===== src/rtl/clock_ctrl.sv =====
// Timekeeping and time-setting controller: 1 s tick divider, BCD h/m/s
// counters, a four-state set-mode FSM driven by two debounced keys,
// a per-field blink mask for the field being set and an hourly chime.
module clock_ctrl #(
  parameter int CLK_DIV   = 50000000,
  parameter int BLINK_DIV = 25000000
) (
  input  logic       CP,
  input  logic       CR,
  input  logic       key_mode,
  input  logic       key_inc,
  output logic [7:0] hour,
  output logic [7:0] minute,
  output logic [7:0] second,
  output logic [1:0] mode,
  output logic [2:0] blink,
  output logic       tick,
  output logic       chime
);

  typedef enum logic [1:0] {
    RUN   = 2'b00,
    SET_H = 2'b01,
    SET_M = 2'b10,
    SET_S = 2'b11
  } mode_t;

  localparam int DW = (CLK_DIV > 2) ? $clog2(CLK_DIV) : 1;
  localparam int BW = (BLINK_DIV > 2) ? $clog2(BLINK_DIV) : 1;
  localparam logic [DW-1:0] DIV_LAST = DW'(CLK_DIV - 1);
  localparam logic [BW-1:0] BLK_LAST = BW'(BLINK_DIV - 1);

  // One BCD step with wrap to 00 after the field's last legal value.
  function automatic logic [7:0] bcd_inc(input logic [7:0] v, input logic [7:0] last);
    if (v == last)
      return 8'h00;
    else if (v[3:0] == 4'd9)
      return {v[7:4] + 4'd1, 4'd0};
    else
      return {v[7:4], v[3:0] + 4'd1};
  endfunction

  logic [7:0]    hour_q, hour_d, minute_q, minute_d, second_q, second_d;
  mode_t         mode_q, mode_d;
  logic [2:0]    blink_q, blink_d;
  logic          tick_q, tick_d, chime_q, chime_d;
  logic [DW-1:0] div_q, div_d;
  logic [BW-1:0] bcnt_q, bcnt_d;
  logic          phase_q, phase_d;
  logic          prev_mode_q, prev_mode_d, prev_inc_q, prev_inc_d;
  logic          mode_edge, inc_edge, div_last;

  // Next-state: divider, time advance, mode FSM, key increments and blink.
  always_comb begin
    hour_d      = hour_q;
    minute_d    = minute_q;
    second_d    = second_q;
    mode_d      = mode_q;
    chime_d     = 1'b0;
    prev_mode_d = key_mode;
    prev_inc_d  = key_inc;
    mode_edge   = key_mode & ~prev_mode_q;
    inc_edge    = key_inc & ~prev_inc_q;

    div_last = (div_q == DIV_LAST);
    tick_d   = div_last;
    div_d    = div_last ? '0 : div_q + DW'(1);

    if (mode_q == RUN && div_last) begin
      second_d = bcd_inc(second_q, 8'h59);
      if (second_q == 8'h59) begin
        minute_d = bcd_inc(minute_q, 8'h59);
        if (minute_q == 8'h59) begin
          hour_d  = bcd_inc(hour_q, 8'h23);
          chime_d = 1'b1;
        end
      end
    end

    if (bcnt_q == BLK_LAST) begin
      bcnt_d  = '0;
      phase_d = ~phase_q;
    end else begin
      bcnt_d  = bcnt_q + BW'(1);
      phase_d = phase_q;
    end

    // A mode edge takes priority; a coincident increment is dropped.
    if (mode_edge) begin
      case (mode_q)
        RUN:     mode_d = SET_H;
        SET_H:   mode_d = SET_M;
        SET_M:   mode_d = SET_S;
        default: begin
          mode_d = RUN;
          div_d  = '0;
        end
      endcase
      if (mode_d != RUN) begin
        bcnt_d  = '0;
        phase_d = 1'b0;
      end
    end else if (inc_edge && mode_q != RUN) begin
      case (mode_q)
        SET_H:   hour_d   = bcd_inc(hour_q, 8'h23);
        SET_M:   minute_d = bcd_inc(minute_q, 8'h59);
        default: second_d = bcd_inc(second_q, 8'h59);
      endcase
      bcnt_d  = '0;
      phase_d = 1'b0;
    end

    case (mode_d)
      SET_H:   blink_d = {phase_d, 2'b00};
      SET_M:   blink_d = {1'b0, phase_d, 1'b0};
      SET_S:   blink_d = {2'b00, phase_d};
      default: blink_d = 3'b000;
    endcase
  end

  // State register with synchronous reset; key history tracks live levels.
  always_ff @(posedge CP) begin
    if (CR) begin
      hour_q      <= 8'h00;
      minute_q    <= 8'h00;
      second_q    <= 8'h00;
      mode_q      <= RUN;
      blink_q     <= 3'b000;
      tick_q      <= 1'b0;
      chime_q     <= 1'b0;
      div_q       <= '0;
      bcnt_q      <= '0;
      phase_q     <= 1'b0;
      prev_mode_q <= key_mode;
      prev_inc_q  <= key_inc;
    end else begin
      hour_q      <= hour_d;
      minute_q    <= minute_d;
      second_q    <= second_d;
      mode_q      <= mode_d;
      blink_q     <= blink_d;
      tick_q      <= tick_d;
      chime_q     <= chime_d;
      div_q       <= div_d;
      bcnt_q      <= bcnt_d;
      phase_q     <= phase_d;
      prev_mode_q <= prev_mode_d;
      prev_inc_q  <= prev_inc_d;
    end
  end

  assign hour   = hour_q;
  assign minute = minute_q;
  assign second = second_q;
  assign mode   = mode_q;
  assign blink  = blink_q;
  assign tick   = tick_q;
  assign chime  = chime_q;

endmodule


===== config.mk =====
export PLATFORM = ihp-sg13g2
export DESIGN_NAME = clock_ctrl
export DESIGN_NICKNAME = d
export VERILOG_FILES = /design/src/rtl/clock_ctrl.sv
export SDC_FILE = /design/constraint.sdc
export NUM_CORES = 1
export LEC_CHECK = 0
export ABC_CLOCK_PERIOD_IN_PS = 1420
export BUFFER_PORTS_ARGS = -buffer_cell sg13g2_buf_2
export CELL_PAD_IN_SITES_DETAIL_PLACEMENT = 1
export CELL_PAD_IN_SITES_GLOBAL_PLACEMENT = 1
export CORE_AREA = 35 35 171 174
export DETAILED_ROUTE_END_ITERATION = 8
export DIE_AREA = 0 0 206 209
export MAX_ROUTING_LAYER = Metal4
export PLACE_DENSITY = 0.74
export SLEW_MARGIN = 20
export SYNTH_ARGS = -nofsm -noshare
export SYNTH_HDL_FRONTEND = slang
export SYNTH_SLANG_ARGS = --single-unit

===== constraint.sdc =====
create_clock -name CP -period 1.42 [get_ports CP]
set_input_delay 0.142 -clock CP [delete_from_list [all_inputs] [get_ports CP]]
set_output_delay 0.142 -clock CP [all_outputs]
set_load 0.02 [all_outputs]

==> qor.yml, run 1 <==
run_status:
  status: "finished with violations"
  violations: "fanout limit"
sta:
  clock.fmax_ghz: 0.706
  skew_ns: 0.00796
  finalHoldViolCount: 0
  layout_min_cycle_time_ns: 1.42
  finalSetupTns_ns: 0
  drv_fanout: 1
  drv_slew: 0
  finalCritPeriodShare_pct: 99.8
  worstMarginPinSlew_ns: 0.237
  post-route-worst-setup-slack_ns: 0.00312
  slew_headroom_pct: 90.5
  grt_setup_unrepaired: "yes"
  hold_slack_ns: 0.297
  setup_viol: 0
placement:
  detailed_place_hpwl_um: 11300
  dp_slack_ns: -0.102
  gp_congestion: 0.608
  io_buffer_count: 34
final_layout:
  antenna_cells: 0
  multi_input_area_sq_mm: 0.00351
  syn2layout_area_growth_pct: 24.4
  seq_area_sq_mm: 0.00417
  fin_util_pct: 53.5
  fillers: 1277
  drive_above_1_share_pct: 13.0
  fin_nets: 671
routing:
  vias_per_cell: 5.22
  wl_metal2_um: 8610
  wire_per_inst_um: 22.0
  drtIter0Drc: 110
  wl_metal3_um: 6010
  drtAntennaViolNets: 0
  wl_metal4_um: 247
  drc: 0
  routed_wl_um: 14900
  drt_first_pass_iters: 4
  vias: 3532
clock_tree:
  cts_root_buf: "buf_4"
  clockBufferDepth: 2
  clk_latency_ns: 0.34
  cts.sinks: 85
  clkTransAtPathRegs_ns: 0.04
  cts_tree: "done"
  numCtsBuffers: 17
  ctsHtreeMaxLevel: 4
critical_path:
  crit_arrival_ns: 1.64
  worstPathRequired_ns: 1.64
  critPathKind: "flip-flop to flip-flop"
  startpoint_type: "flip-flop"
  endpoint_kind: "flip-flop"
  critPathMaxFanout: 7
die:
  core_sq_mm: 0.0185
  die_area_sq_mm: 0.0431
  die_x_um: 206
  taps: 0
  start_util_pct: 43.0
  rows: 36
  ios: 35
  die_h_um: 209
power_and_ir_drop:
  irDropWorstVdd_uv: 14500
  p_clk_share_pct: 30.9
  p_int_w: 0.00417
  p_leak_nw: 508
  report.power.total_w: 0.00490
  p_switching_w: 0.000733
  combPwrFrac_pct: 2.5
  powerDensity_mw_per_mm2: 495
  switching_share_pct: 15.0
  power_frac_seq_pct: 66.6
run:
  maxCapViolCount: 0
synth:
  ys_ff_latch: 85
  seq_area_frac_synth_pct: 52.4
  avgSynthCellArea_sq_um: 17.2
  synthDistinctLibCells: 36
  yosys_warnings: 1
  ys.flop_type: "dfrbpq_1"
  synth_area_sq_mm: 0.00795
  syn_inst: 463
grt:
  grt_pass1_vias: 3716
  grt-ovfl-total: 0
  grt_pass1_wl_um: 23100
  antenna_found_initial: 0
  grt_max_degree: 17
  track_usage_pct: 6.27
min_path:
  hold_path.class: "input pin to flip-flop"
## synthesized netlist by cell type (all sizes together), types with 12 or more instances
cell    number  area [sq um]
a21oi       14           143
buf         25           252
dfrbpq      85          4160
inv         15          81.6
nand2       41           301
nand3       23           209
nand4       15           163
nor2        76           555
nor2b       18           163
nor3        12           116
nor4        12           163
o21ai       13           118
xnor2       22           319
xor2        30           435
## through the flow
| stage | instances | instance area, sq um |
|---|---|---|
| 2_1_floorplan | 547 | 8560 |
| 3_3_place_gp | 618 | 9090 |
| 3_5_place_dp | 618 | 9090 |
| 4_1_cts | 653 | 9650 |
| 5_1_grt | 676 | 9890 |
| 6_report | 676 | 9890 |
## kinds of logic after synthesis
family / synth area share (%)
AOI/OAI and AO/OA: 3.95
other: 0.0913
DFF: 52.4
muxes: 1.60
buffers and inverters: 4.20
xor gates and xnor gates: 9.50
and+or+nand+nor: 28.3
## critical path, stage by stage, from the launching register on
cell and delay [ns]:
dfrbpq_1 0.18, nand2b_2 0.12, nor4_2 0.19, buf_2 0.13
nand4_1 0.10, o21ai_1 0.13, buf_4 0.14, buf_1 0.08
mux2_1 0.17, a21oi_2 0.06
## power groups by stage
stage               clock network (W)  registers, W  logic (W)
finish                        0.00151       0.00326   0.000124
global route                  0.00166       0.00326   0.000140
CTS                           0.00155       0.00326   0.000121
detailed placement                  0       0.00330   0.000115
global placement                    0       0.00330   0.000113
floorplan                           0       0.00330  0.0000770
## flip-flops by register name (all words and copies together), names as in the netlist, 2 cells and up
signal,count
div_q,26
blink,3
second,8
minute,8
mode,2
bcnt_q,25
hour,8
## layer usage
layer | global-route usage (%) | part of all wire [%] | vias up
Metal5 | - | 0 | -
Metal4 | 0.0298 | 1.7 | 0
Metal3 | 6.82 | 40 | 37
Metal1 | - | - | 1951
Metal2 | 11.8 | 58 | 1544
## cells in the final DEF (no fill, tap or decap), types with 11 or more instances in the layout
cell type | synthesis | final
buf_8 | 2 | 18
inv_1 | 15 | 26
xnor2_1 | 22 | 22
dfrbpq_1 | 85 | 82
nand2_1 | 40 | 39
nor2b_1 | 18 | 18
nor2_1 | 75 | 75
buf_2 | 5 | 43
buf_1 | 14 | 77
a21oi_1 | 11 | 11
tiehi | 1 | 85
o21ai_1 | 13 | 13
nand3_1 | 23 | 23
xor2_1 | 30 | 30
nand4_1 | 15 | 15
## layout make-up
class,instances,area share (%)
clock buffer,17,3.96
multi-input combinational,337,35.5
clock inverter,11,0.605
timing repair buffer,126,10.7
tie,85,6.24
sequential,85,42.2
inverter,15,0.826
## what timing repair did
action	4_1_cts	5_1_grt
endpoints found under the hold margin	4	0
pin swaps	7	19
endpoints found under the setup margin	22	33
setup buffers	4	23
hold buffers	3	0
gates resized for setup	4	16
## final timing paths
path         startpoint    endpoint  slack (ns)  cells after the start
max           minute[2]     hour[3]       0.003                      9
min reg2reg     hour[3]     hour[3]        0.33                      2
max reg2reg   minute[2]     hour[3]       0.003                      9
min             key_inc  prev_inc_q        0.30                      2
(Power assumes the default switching activity.)
==> run 2, diff against run 1 <==
--- a/config.mk
+++ b/config.mk
@@ -5,15 +5,17 @@
 export SDC_FILE = /design/constraint.sdc
 export NUM_CORES = 1
 export LEC_CHECK = 0
+export ABC_AREA = 1
 export ABC_CLOCK_PERIOD_IN_PS = 1420
 export BUFFER_PORTS_ARGS = -buffer_cell sg13g2_buf_2
+export CAP_MARGIN = 10
 export CELL_PAD_IN_SITES_DETAIL_PLACEMENT = 1
 export CELL_PAD_IN_SITES_GLOBAL_PLACEMENT = 1
-export CORE_AREA = 35 35 171 174
+export CORE_AREA = 35 35 168 171
 export DETAILED_ROUTE_END_ITERATION = 8
-export DIE_AREA = 0 0 206 209
+export DIE_AREA = 0 0 203 206
 export MAX_ROUTING_LAYER = Metal4
-export PLACE_DENSITY = 0.74
+export PLACE_DENSITY = 0.73
 export SLEW_MARGIN = 20
 export SYNTH_ARGS = -nofsm -noshare
 export SYNTH_HDL_FRONTEND = slang
==> run 2 against run 1 <==
Effect of this change:
- the flow finishes with violations (fanout limit, setup timing)
- flip-flop and latch count stayed put
- register-to-register slack worse by 0.39 ns
- non-clock buffer count is 94 higher
- wire length is 27% higher
- clock-buffer cell count stayed put
- sequential share of layout area is 3.6 points lower
- total power is 1.2% higher
- clock skew is 0.0041 ns lower
- combinational power is 23% higher
- critical path type unchanged
- highest routed layer unchanged
==> qor.yml, run 2 <==
die:
  die_x_um: 203  # was 206 um
  die_h_um: 206  # was 209 um
  ios: 35  # unchanged
  core_sq_mm: 0.0176  # was 0.0185 sq mm
  die_area_sq_mm: 0.0418  # was 0.0431 sq mm
  rows: 35  # was 36
  taps: 0  # unchanged
  start_util_pct: 41.4  # was 43.0%
power_and_ir_drop:
  p_int_w: 0.00418  # was 0.00417 W
  p_leak_nw: 386  # was 508 nW
  irDropWorstVdd_uv: 7500  # was 14500 uV
  power_frac_seq_pct: 65.9  # was 66.6%
  p_switching_w: 0.000779  # was 0.000733 W
  combPwrFrac_pct: 3.1  # was 2.5%
  powerDensity_mw_per_mm2: 458  # was 495 mW/mm^2
  switching_share_pct: 15.7  # was 15.0%
  p_clk_share_pct: 31.0  # was 30.9%
final_layout:
  reg_top3: "div_q (26), bcnt_q (25)"  # unchanged
  fillers: 1235  # was 1277
  fin_util_pct: 61.5  # was 53.5%
  antenna_cells: 0  # unchanged
  seq_area_sq_mm: 0.00417  # about the same
  drive_above_1_share_pct: 29.9  # was 13.0%
  largest_reg_flops: 26  # unchanged
  final_cell_count_no_fill: 796  # was 676
  multi_input_area_sq_mm: 0.00319  # was 0.00351 sq mm
  syn2layout_area_growth_pct: 48.6  # was 24.4%
  regMostFlops: "div_q"  # unchanged
  final_common_cell: "buf_1"  # was tiehi
  fin_nets: 791  # was 671
  mostFrequentLayoutCells: "buf_1 (146), tiehi (85), dfrbpq_1 (80)"  # was tiehi (85), dfrbpq_1 (82), buf_1 (77)
sta:
  hold_slack_ns: 0.227  # was 0.297 ns
  post-route-worst-setup-slack_ns: -0.384  # was 0.00312 ns
  grt_setup_unrepaired: "yes"  # unchanged
  slew_headroom_pct: 90.6  # was 90.5%
  clock.fmax_ghz: 0.554  # was 0.706 GHz
  setup_viol: 48  # was 0
  finalCritPeriodShare_pct: 127  # was 99.8%
  drv_slew: 0  # unchanged
  layout_min_cycle_time_ns: 1.80  # was 1.42 ns
  finalHoldViolCount: 0  # unchanged
  drv_fanout: 1  # unchanged
  finalSetupTns_ns: -11.60  # was 0 ns
  worstMarginPinSlew_ns: 0.236  # was 0.237 ns
  skew_ns: 0.00385  # was 0.00796 ns
synth:
  ys.flop_type: "dfrbpq_1"  # unchanged
  synthDistinctLibCells: 26  # was 36
  synth_top_area_cell: "dfrbpq_1"  # unchanged
  yosysMostFrequentCell: "nor2_1"  # was dfrbpq_1
  syn_inst: 468  # was 463
  ys_ff_latch: 85  # unchanged
  yosys_warnings: 1  # unchanged
  synth_top_cell_area_share_pct: 57.2  # was 52.4%
  ys_top_cells_by_area: "dfrbpq_1 (57%), nor2_1 (8.8%), nor3_1 (8.7%)"  # was dfrbpq_1 (52%), nor2_1 (6.8%), xor2_1 (5.5%)
  synthTopCellsByCount: "nor2_1 (88), dfrbpq_1 (85), inv_1 (73)"  # was dfrbpq_1 (85), nor2_1 (75), nand2_1 (40)
  avgSynthCellArea_sq_um: 15.6  # was 17.2 sq um
  synth_area_sq_mm: 0.00728  # was 0.00795 sq mm
  seq_area_frac_synth_pct: 57.2  # was 52.4%
critical_path:
  startpoint_type: "flip-flop"  # unchanged
  crit_arrival_ns: 2.01  # was 1.64 ns
  worstPathRequired_ns: 1.63  # was 1.64 ns
  critPathMaxFanout: 3  # was 7
  endpoint_kind: "flip-flop"  # unchanged
  critPathKind: "flip-flop to flip-flop"  # unchanged
grt:
  use_metal2_pct: 17.0  # was 11.8%
  track_usage_pct: 8.40  # was 6.27%
  grt_max_degree: 17  # unchanged
  metal3_usage_pct: 8.09  # was 6.82%
  grt_util_metal4_pct: 0.199  # was 0.0298%
  grt-ovfl-total: 0  # unchanged
  grt_pass1_wl_um: 30100  # was 23100 um
  grt_pass1_vias: 4491  # was 3716
  busiest_layer: "Metal2"  # unchanged
  antenna_found_initial: 0  # unchanged
routing:
  routed_wl_um: 18900  # was 14900 um
  drt_first_pass_iters: 4  # unchanged
  vias: 4158  # was 3532
  drc: 0  # unchanged
  vias_per_cell: 5.22  # about the same
  drtIter0Drc: 173  # was 110
  wire_per_inst_um: 23.7  # was 22.0 um
  drtAntennaViolNets: 0  # unchanged
placement:
  gp_congestion: 0.618  # was 0.608
  dp_cells: 708  # was 618
  io_buffer_count: 34  # unchanged
  dp_slack_ns: -0.291  # was -0.102 ns
  detailed_place_hpwl_um: 11800  # was 11300 um
clock_tree:
  ctsHtreeMaxLevel: 4  # unchanged
  clk_latency_ns: 0.34  # about the same
  clockBufferDepth: 2  # unchanged
  clkTransAtPathRegs_ns: 0.04  # about the same
  numCtsBuffers: 17  # unchanged
  cts_root_buf: "buf_4"  # unchanged
  cts.sinks: 85  # unchanged
  cts_tree: "done"  # unchanged
run_status:
  violations: "fanout limit, setup timing"  # was fanout limit
  status: "finished with violations"  # unchanged
min_path:
  hold_path.class: "input pin to flip-flop"  # unchanged
run:
  maxCapViolCount: 0  # unchanged
run 2: changes by cell type after synthesis, moves of 13 or more:
cell	change
xnor2_1	-14
nor2_1	+13
xor2_1	-30
nand3_1	-14
nor3_1	+59
inv_1	+58
run 2: power groups by stage:
| stage | combinational [W] | sequential (W) | clock (W) |
|---|---|---|---|
| 2_1_floorplan | 0.0000683 | 0.00330 | 0 |
| 3_3_place_gp | 0.000111 | 0.00330 | 0 |
| 3_5_place_dp | 0.000114 | 0.00330 | 0 |
| 4_1_cts | 0.000133 | 0.00326 | 0.00156 |
| 5_1_grt | 0.000173 | 0.00327 | 0.00166 |
| 6_report | 0.000152 | 0.00327 | 0.00154 |
run 2: layout make-up:
type,instances,share of cell area [%]
Sequential cell,85,38.6
Multi-Input combinational cell,303,29.5
Timing Repair Buffer,220,17.7
Tie cell,85,5.70
Inverter,75,4.36
Clock buffer,17,3.62
Clock inverter,11,0.554
run 2: stage by stage:
| step | instance area [sq um] | total power (W) |
|---|---|---|
| 4_1_cts | 10600 | 0.00496 |
| 2_1_floorplan | 8060 | 0.00337 |
| 3_5_place_dp | 9270 | 0.00341 |
| 5_1_grt | 10800 | 0.00510 |
| 3_3_place_gp | 9270 | 0.00341 |
| 6_report | 10800 | 0.00496 |
run 2: critical path: stages (launching register included):
cell      delay, ns
dfrbpq_2       0.20
nand2_2        0.07
nor2_2         0.08
nand2_2        0.06
nor2b_2        0.07
nand2_2        0.07
nor2b_2        0.09
nor2b_2        0.16
nand2_2        0.07
buf_4          0.09
o21ai_1        0.10
buf_2          0.12
nand2_2        0.07
inv_2          0.05
nand2_2        0.09
buf_2          0.10
inv_2          0.04
a21oi_2        0.06
nor3_2         0.08
run 2: logic make-up after synthesis:
group / synth area share [%]
AOI/OAI and AO/OA: 2.79
xor gates and xnor gates: 1.60
buffers and inverters: 6.06
DFF: 57.2
other: 0.0997
and+or+nand+nor: 32.3
run 2: repair_timing:
item                                    4_1_cts  5_1_grt
setup buffers                                86       32
pin swaps                                    39       32
resized for setup                            54       82
hold buffers                                  3        0
endpoints found under the setup margin       45       75
endpoints found under the hold margin         3        0
run 2: final timing paths:
| kind | cells after the start | slack, ns | end | from |
|---|---|---|---|---|
| worst max-delay path | 18 | -0.38 | minute[5] | div_q[1] |
| worst min-delay path | 6 | 0.23 | mode[1] | key_mode |
| worst max register to register | 18 | -0.38 | minute[5] | div_q[1] |
| worst min register to register | 2 | 0.30 | minute[5] | minute[5] |
run 2: routing by layer:
layer	wire, um	vias to the layer above
Metal2	11400	1939
Metal4	548	0
Metal1	-	2145
Metal3	6920	74
Metal5	0	-
==> run 3, diff against run 2 <==
--- a/config.mk
+++ b/config.mk
@@ -12,6 +12,7 @@
 export CELL_PAD_IN_SITES_DETAIL_PLACEMENT = 1
 export CELL_PAD_IN_SITES_GLOBAL_PLACEMENT = 1
 export CORE_AREA = 35 35 168 171
+export CTS_BUF_LIST = sg13g2_buf_16
 export DETAILED_ROUTE_END_ITERATION = 8
 export DIE_AREA = 0 0 203 206
 export MAX_ROUTING_LAYER = Metal4
==> run 3 against run 2 <==
Effect of this change:
- the run still ends with fanout limit, setup timing unresolved
- wire length fell by 0.85%
- highest routed layer unchanged
- maximum frequency grew 1.6%
- setup slack gained 0.028 ns
- clock power rose by 66%
- critical endpoint is now minute[7]
- via count decreased by 0.55%
- non-clock buffer count is 8 lower
- combinational power down 9%
- total power increased by 21%
- global-route usage about the same
==> qor.yml, run 3 (synthesis gave the netlist of run 2 again) <==
power_and_ir_drop:
  p_int_w: 0.00505  # was 0.00418 W
  combPwrFrac_pct: 2.3  # was 3.1%
  irDropWorstVdd_uv: 5850  # was 7500 uV
  p_switching_w: 0.000919  # was 0.000779 W
  p_leak_nw: 390  # was 386 nW
  p_clk_share_pct: 42.9  # was 31.0%
  switching_share_pct: 15.4  # was 15.7%
  powerDensity_mw_per_mm2: 546  # was 458 mW/mm^2
  power_frac_seq_pct: 54.8  # was 65.9%
placement:
  detailed_place_hpwl_um: 11800  # unchanged
  io_buffer_count: 34  # unchanged
  dp_cells: 708  # unchanged
  gp_congestion: 0.618  # unchanged
final_layout:
  final_common_cell: "buf_1"  # unchanged
  fin_nets: 783  # was 791
  antenna_cells: 0  # unchanged
  mostFrequentLayoutCells: "buf_1 (148), tiehi (85), dfrbpq_1 (81)"  # was buf_1 (146), tiehi (85), dfrbpq_1 (80)
  seq_area_sq_mm: 0.00417  # about the same
  fillers: 1206  # was 1235
  regMostFlops: "div_q"  # unchanged
  syn2layout_area_growth_pct: 50.2  # was 48.6%
  drive_above_1_share_pct: 26.6  # was 29.9%
  final_cell_count_no_fill: 788  # was 796
  largest_reg_flops: 26  # unchanged
  multi_input_area_sq_mm: 0.00310  # was 0.00319 sq mm
  reg_top3: "div_q (26), bcnt_q (25)"  # unchanged
die:
  taps: 0  # unchanged
  ios: 35  # unchanged
  die_x_um: 203  # unchanged
  rows: 35  # unchanged
  die_h_um: 206  # unchanged
  start_util_pct: 41.4  # unchanged
  core_sq_mm: 0.0176  # unchanged
  die_area_sq_mm: 0.0418  # unchanged
critical_path:
  endpoint_kind: "flip-flop"  # unchanged
  critPathMaxFanout: 3  # unchanged
  startpoint_type: "flip-flop"  # unchanged
  cp-endpoint: "minute[7]"  # was minute[5]
  crit_arrival_ns: 1.86  # was 2.01 ns
  worstReg2RegEnd: "minute[7]"  # was minute[5]
  regToRegSetupSlack_ns: -0.36  # was -0.38 ns
  r2r-start: "div_q[1]"  # unchanged
  critPathKind: "flip-flop to flip-flop"  # unchanged
  crit_start: "div_q[1]"  # unchanged
  worstPathRequired_ns: 1.50  # was 1.63 ns
  reg2reg_depth: 16  # was 18
sta:
  finalCritPeriodShare_pct: 125  # was 127%
  skew_ns: 0.00933  # was 0.00385 ns
  finalHoldViolCount: 0  # unchanged
  drv_slew: 0  # unchanged
  clock.fmax_ghz: 0.563  # was 0.554 GHz
  grt_setup_unrepaired: "yes"  # unchanged
  slew_headroom_pct: 90.0  # was 90.6%
  layout_min_cycle_time_ns: 1.78  # was 1.80 ns
  finalSetupTns_ns: -11.35  # was -11.60 ns
  post-route-worst-setup-slack_ns: -0.356  # was -0.384 ns
  worstMarginPinSlew_ns: 0.250  # was 0.236 ns
  setup_viol: 46  # was 48
  drv_fanout: 1  # unchanged
run_status:
  status: "finished with violations"  # unchanged
  violations: "fanout limit, setup timing"  # unchanged
routing:
  wl_metal2_um: 11100  # was 11400 um
  drtAntennaViolNets: 0  # unchanged
  drc: 0  # unchanged
  drtIter0Drc: 164  # was 173
  vias_per_cell: 5.25  # was 5.22
  wl_metal4_um: 521  # was 548 um
  vias: 4135  # was 4158
  routed_wl_um: 18700  # was 18900 um
  drt_first_pass_iters: 4  # unchanged
  wire_per_inst_um: 23.8  # was 23.7 um
  wl_metal3_um: 7060  # was 6920 um
grt:
  antenna_found_initial: 0  # unchanged
  grt-ovfl-total: 0  # unchanged
  grt_max_degree: 17  # unchanged
  grt_pass1_wl_um: 29700  # was 30100 um
  track_usage_pct: 8.40  # about the same
  grt_pass1_vias: 4462  # was 4491
clock_tree:
  clk_latency_ns: 0.22  # was 0.34 ns
  cts_root_buf: "buf_16"  # was buf_4
  ctsHtreeMaxLevel: 4  # unchanged
  clockBufferDepth: 2  # unchanged
  holdBufCountCts: 0  # was 3
  clkTransAtPathRegs_ns: 0.03  # was 0.04 ns
  numCtsBuffers: 17  # unchanged
  cts.sinks: 85  # unchanged
  cts_tree: "done"  # unchanged
min_path:
  hold_path.class: "input pin to flip-flop"  # unchanged
run:
  maxCapViolCount: 0  # unchanged
## run 3: changes by cell type in the layout (fill, tap and decap cells not counted), moves of 4 or more
cell | before | now
inv_1 | 61 | 65
nor2_2 | 30 | 24
nor3_1 | 35 | 44
buf_8 | 26 | 7
buf_16 | 0 | 17
nor2_1 | 61 | 67
nor3_2 | 42 | 33
## run 3: worst max-delay path, stage by stage (launching register included)
cell and delay [ns]:
dfrbpq_2 0.19, nand2_2 0.06, nor2_2 0.07, nand2_2 0.06
nor2b_2 0.07, nand2_2 0.07, nor2b_2 0.08, buf_1 0.08
nor2b_2 0.13, nand2_2 0.09, o21ai_1 0.20, nand2_2 0.10
inv_2 0.04, nand2_2 0.07, nor3_2 0.14, nor2_1 0.09
nor3_2 0.09
## run 3: layer usage
| layer | track usage, % | share of wire, % | vias to the layer above |
|---|---|---|---|
| Metal3 | 8.37 | 38 | 85 |
| Metal1 | - | - | 2122 |
| Metal4 | 0.146 | 2.8 | 0 |
| Metal2 | 16.7 | 60 | 1928 |
| Metal5 | - | 0 | - |
## run 3: worst min-delay path by stage
stage	from	to	slack, ns	depth (start not counted)
finish	key_inc	prev_inc_q	0.03	1
global route	key_mode	prev_mode_q	0.01	1
detailed placement	key_inc	prev_inc_q	0.25	1
CTS	key_mode	prev_mode_q	0.01	1
floorplan	key_inc	prev_inc_q	0.17	0
global placement	key_inc	prev_inc_q	0.24	1
## run 3: area by class of cell
class	count	area share (%)
flip-flops and latches	85	38.1
repair buffers	212	16.2
clock buffers	17	7.05
clock inverters	11	0.548
multi-input cells	303	28.3
tie cells	85	5.64
inverters	75	4.15
## run 3: what timing repair did
action                                  CTS  global route
resized for setup                        36            69
setup buffers                            67            32
endpoints found under the setup margin   46            72
pin swaps                                28            30
## run 3: power by group through the flow
stage                     Clock [W]  Combinational, W  Sequential, W
after CTS                   0.00258          0.000118        0.00327
after floorplan                   0         0.0000683        0.00330
final                       0.00256          0.000138        0.00328
after global routing        0.00268          0.000156        0.00328
after global placement            0          0.000111        0.00330
after detailed placement          0          0.000114        0.00330
## run 3: through the flow
step,setup WS (ns),cell area [sq um],hold slack (ns),util [%],total power (W)
floorplan,-0.318,8060,0.174,-,0.00337
global placement,-0.180,9270,0.242,52.7,0.00341
detailed placement,-0.291,9270,0.246,52.7,0.00341
CTS,-0.245,10700,0.0107,60.7,0.00597
global route,-0.549,10900,0.0126,62.2,0.00612
finish,-0.356,10900,0.0298,62.2,0.00597
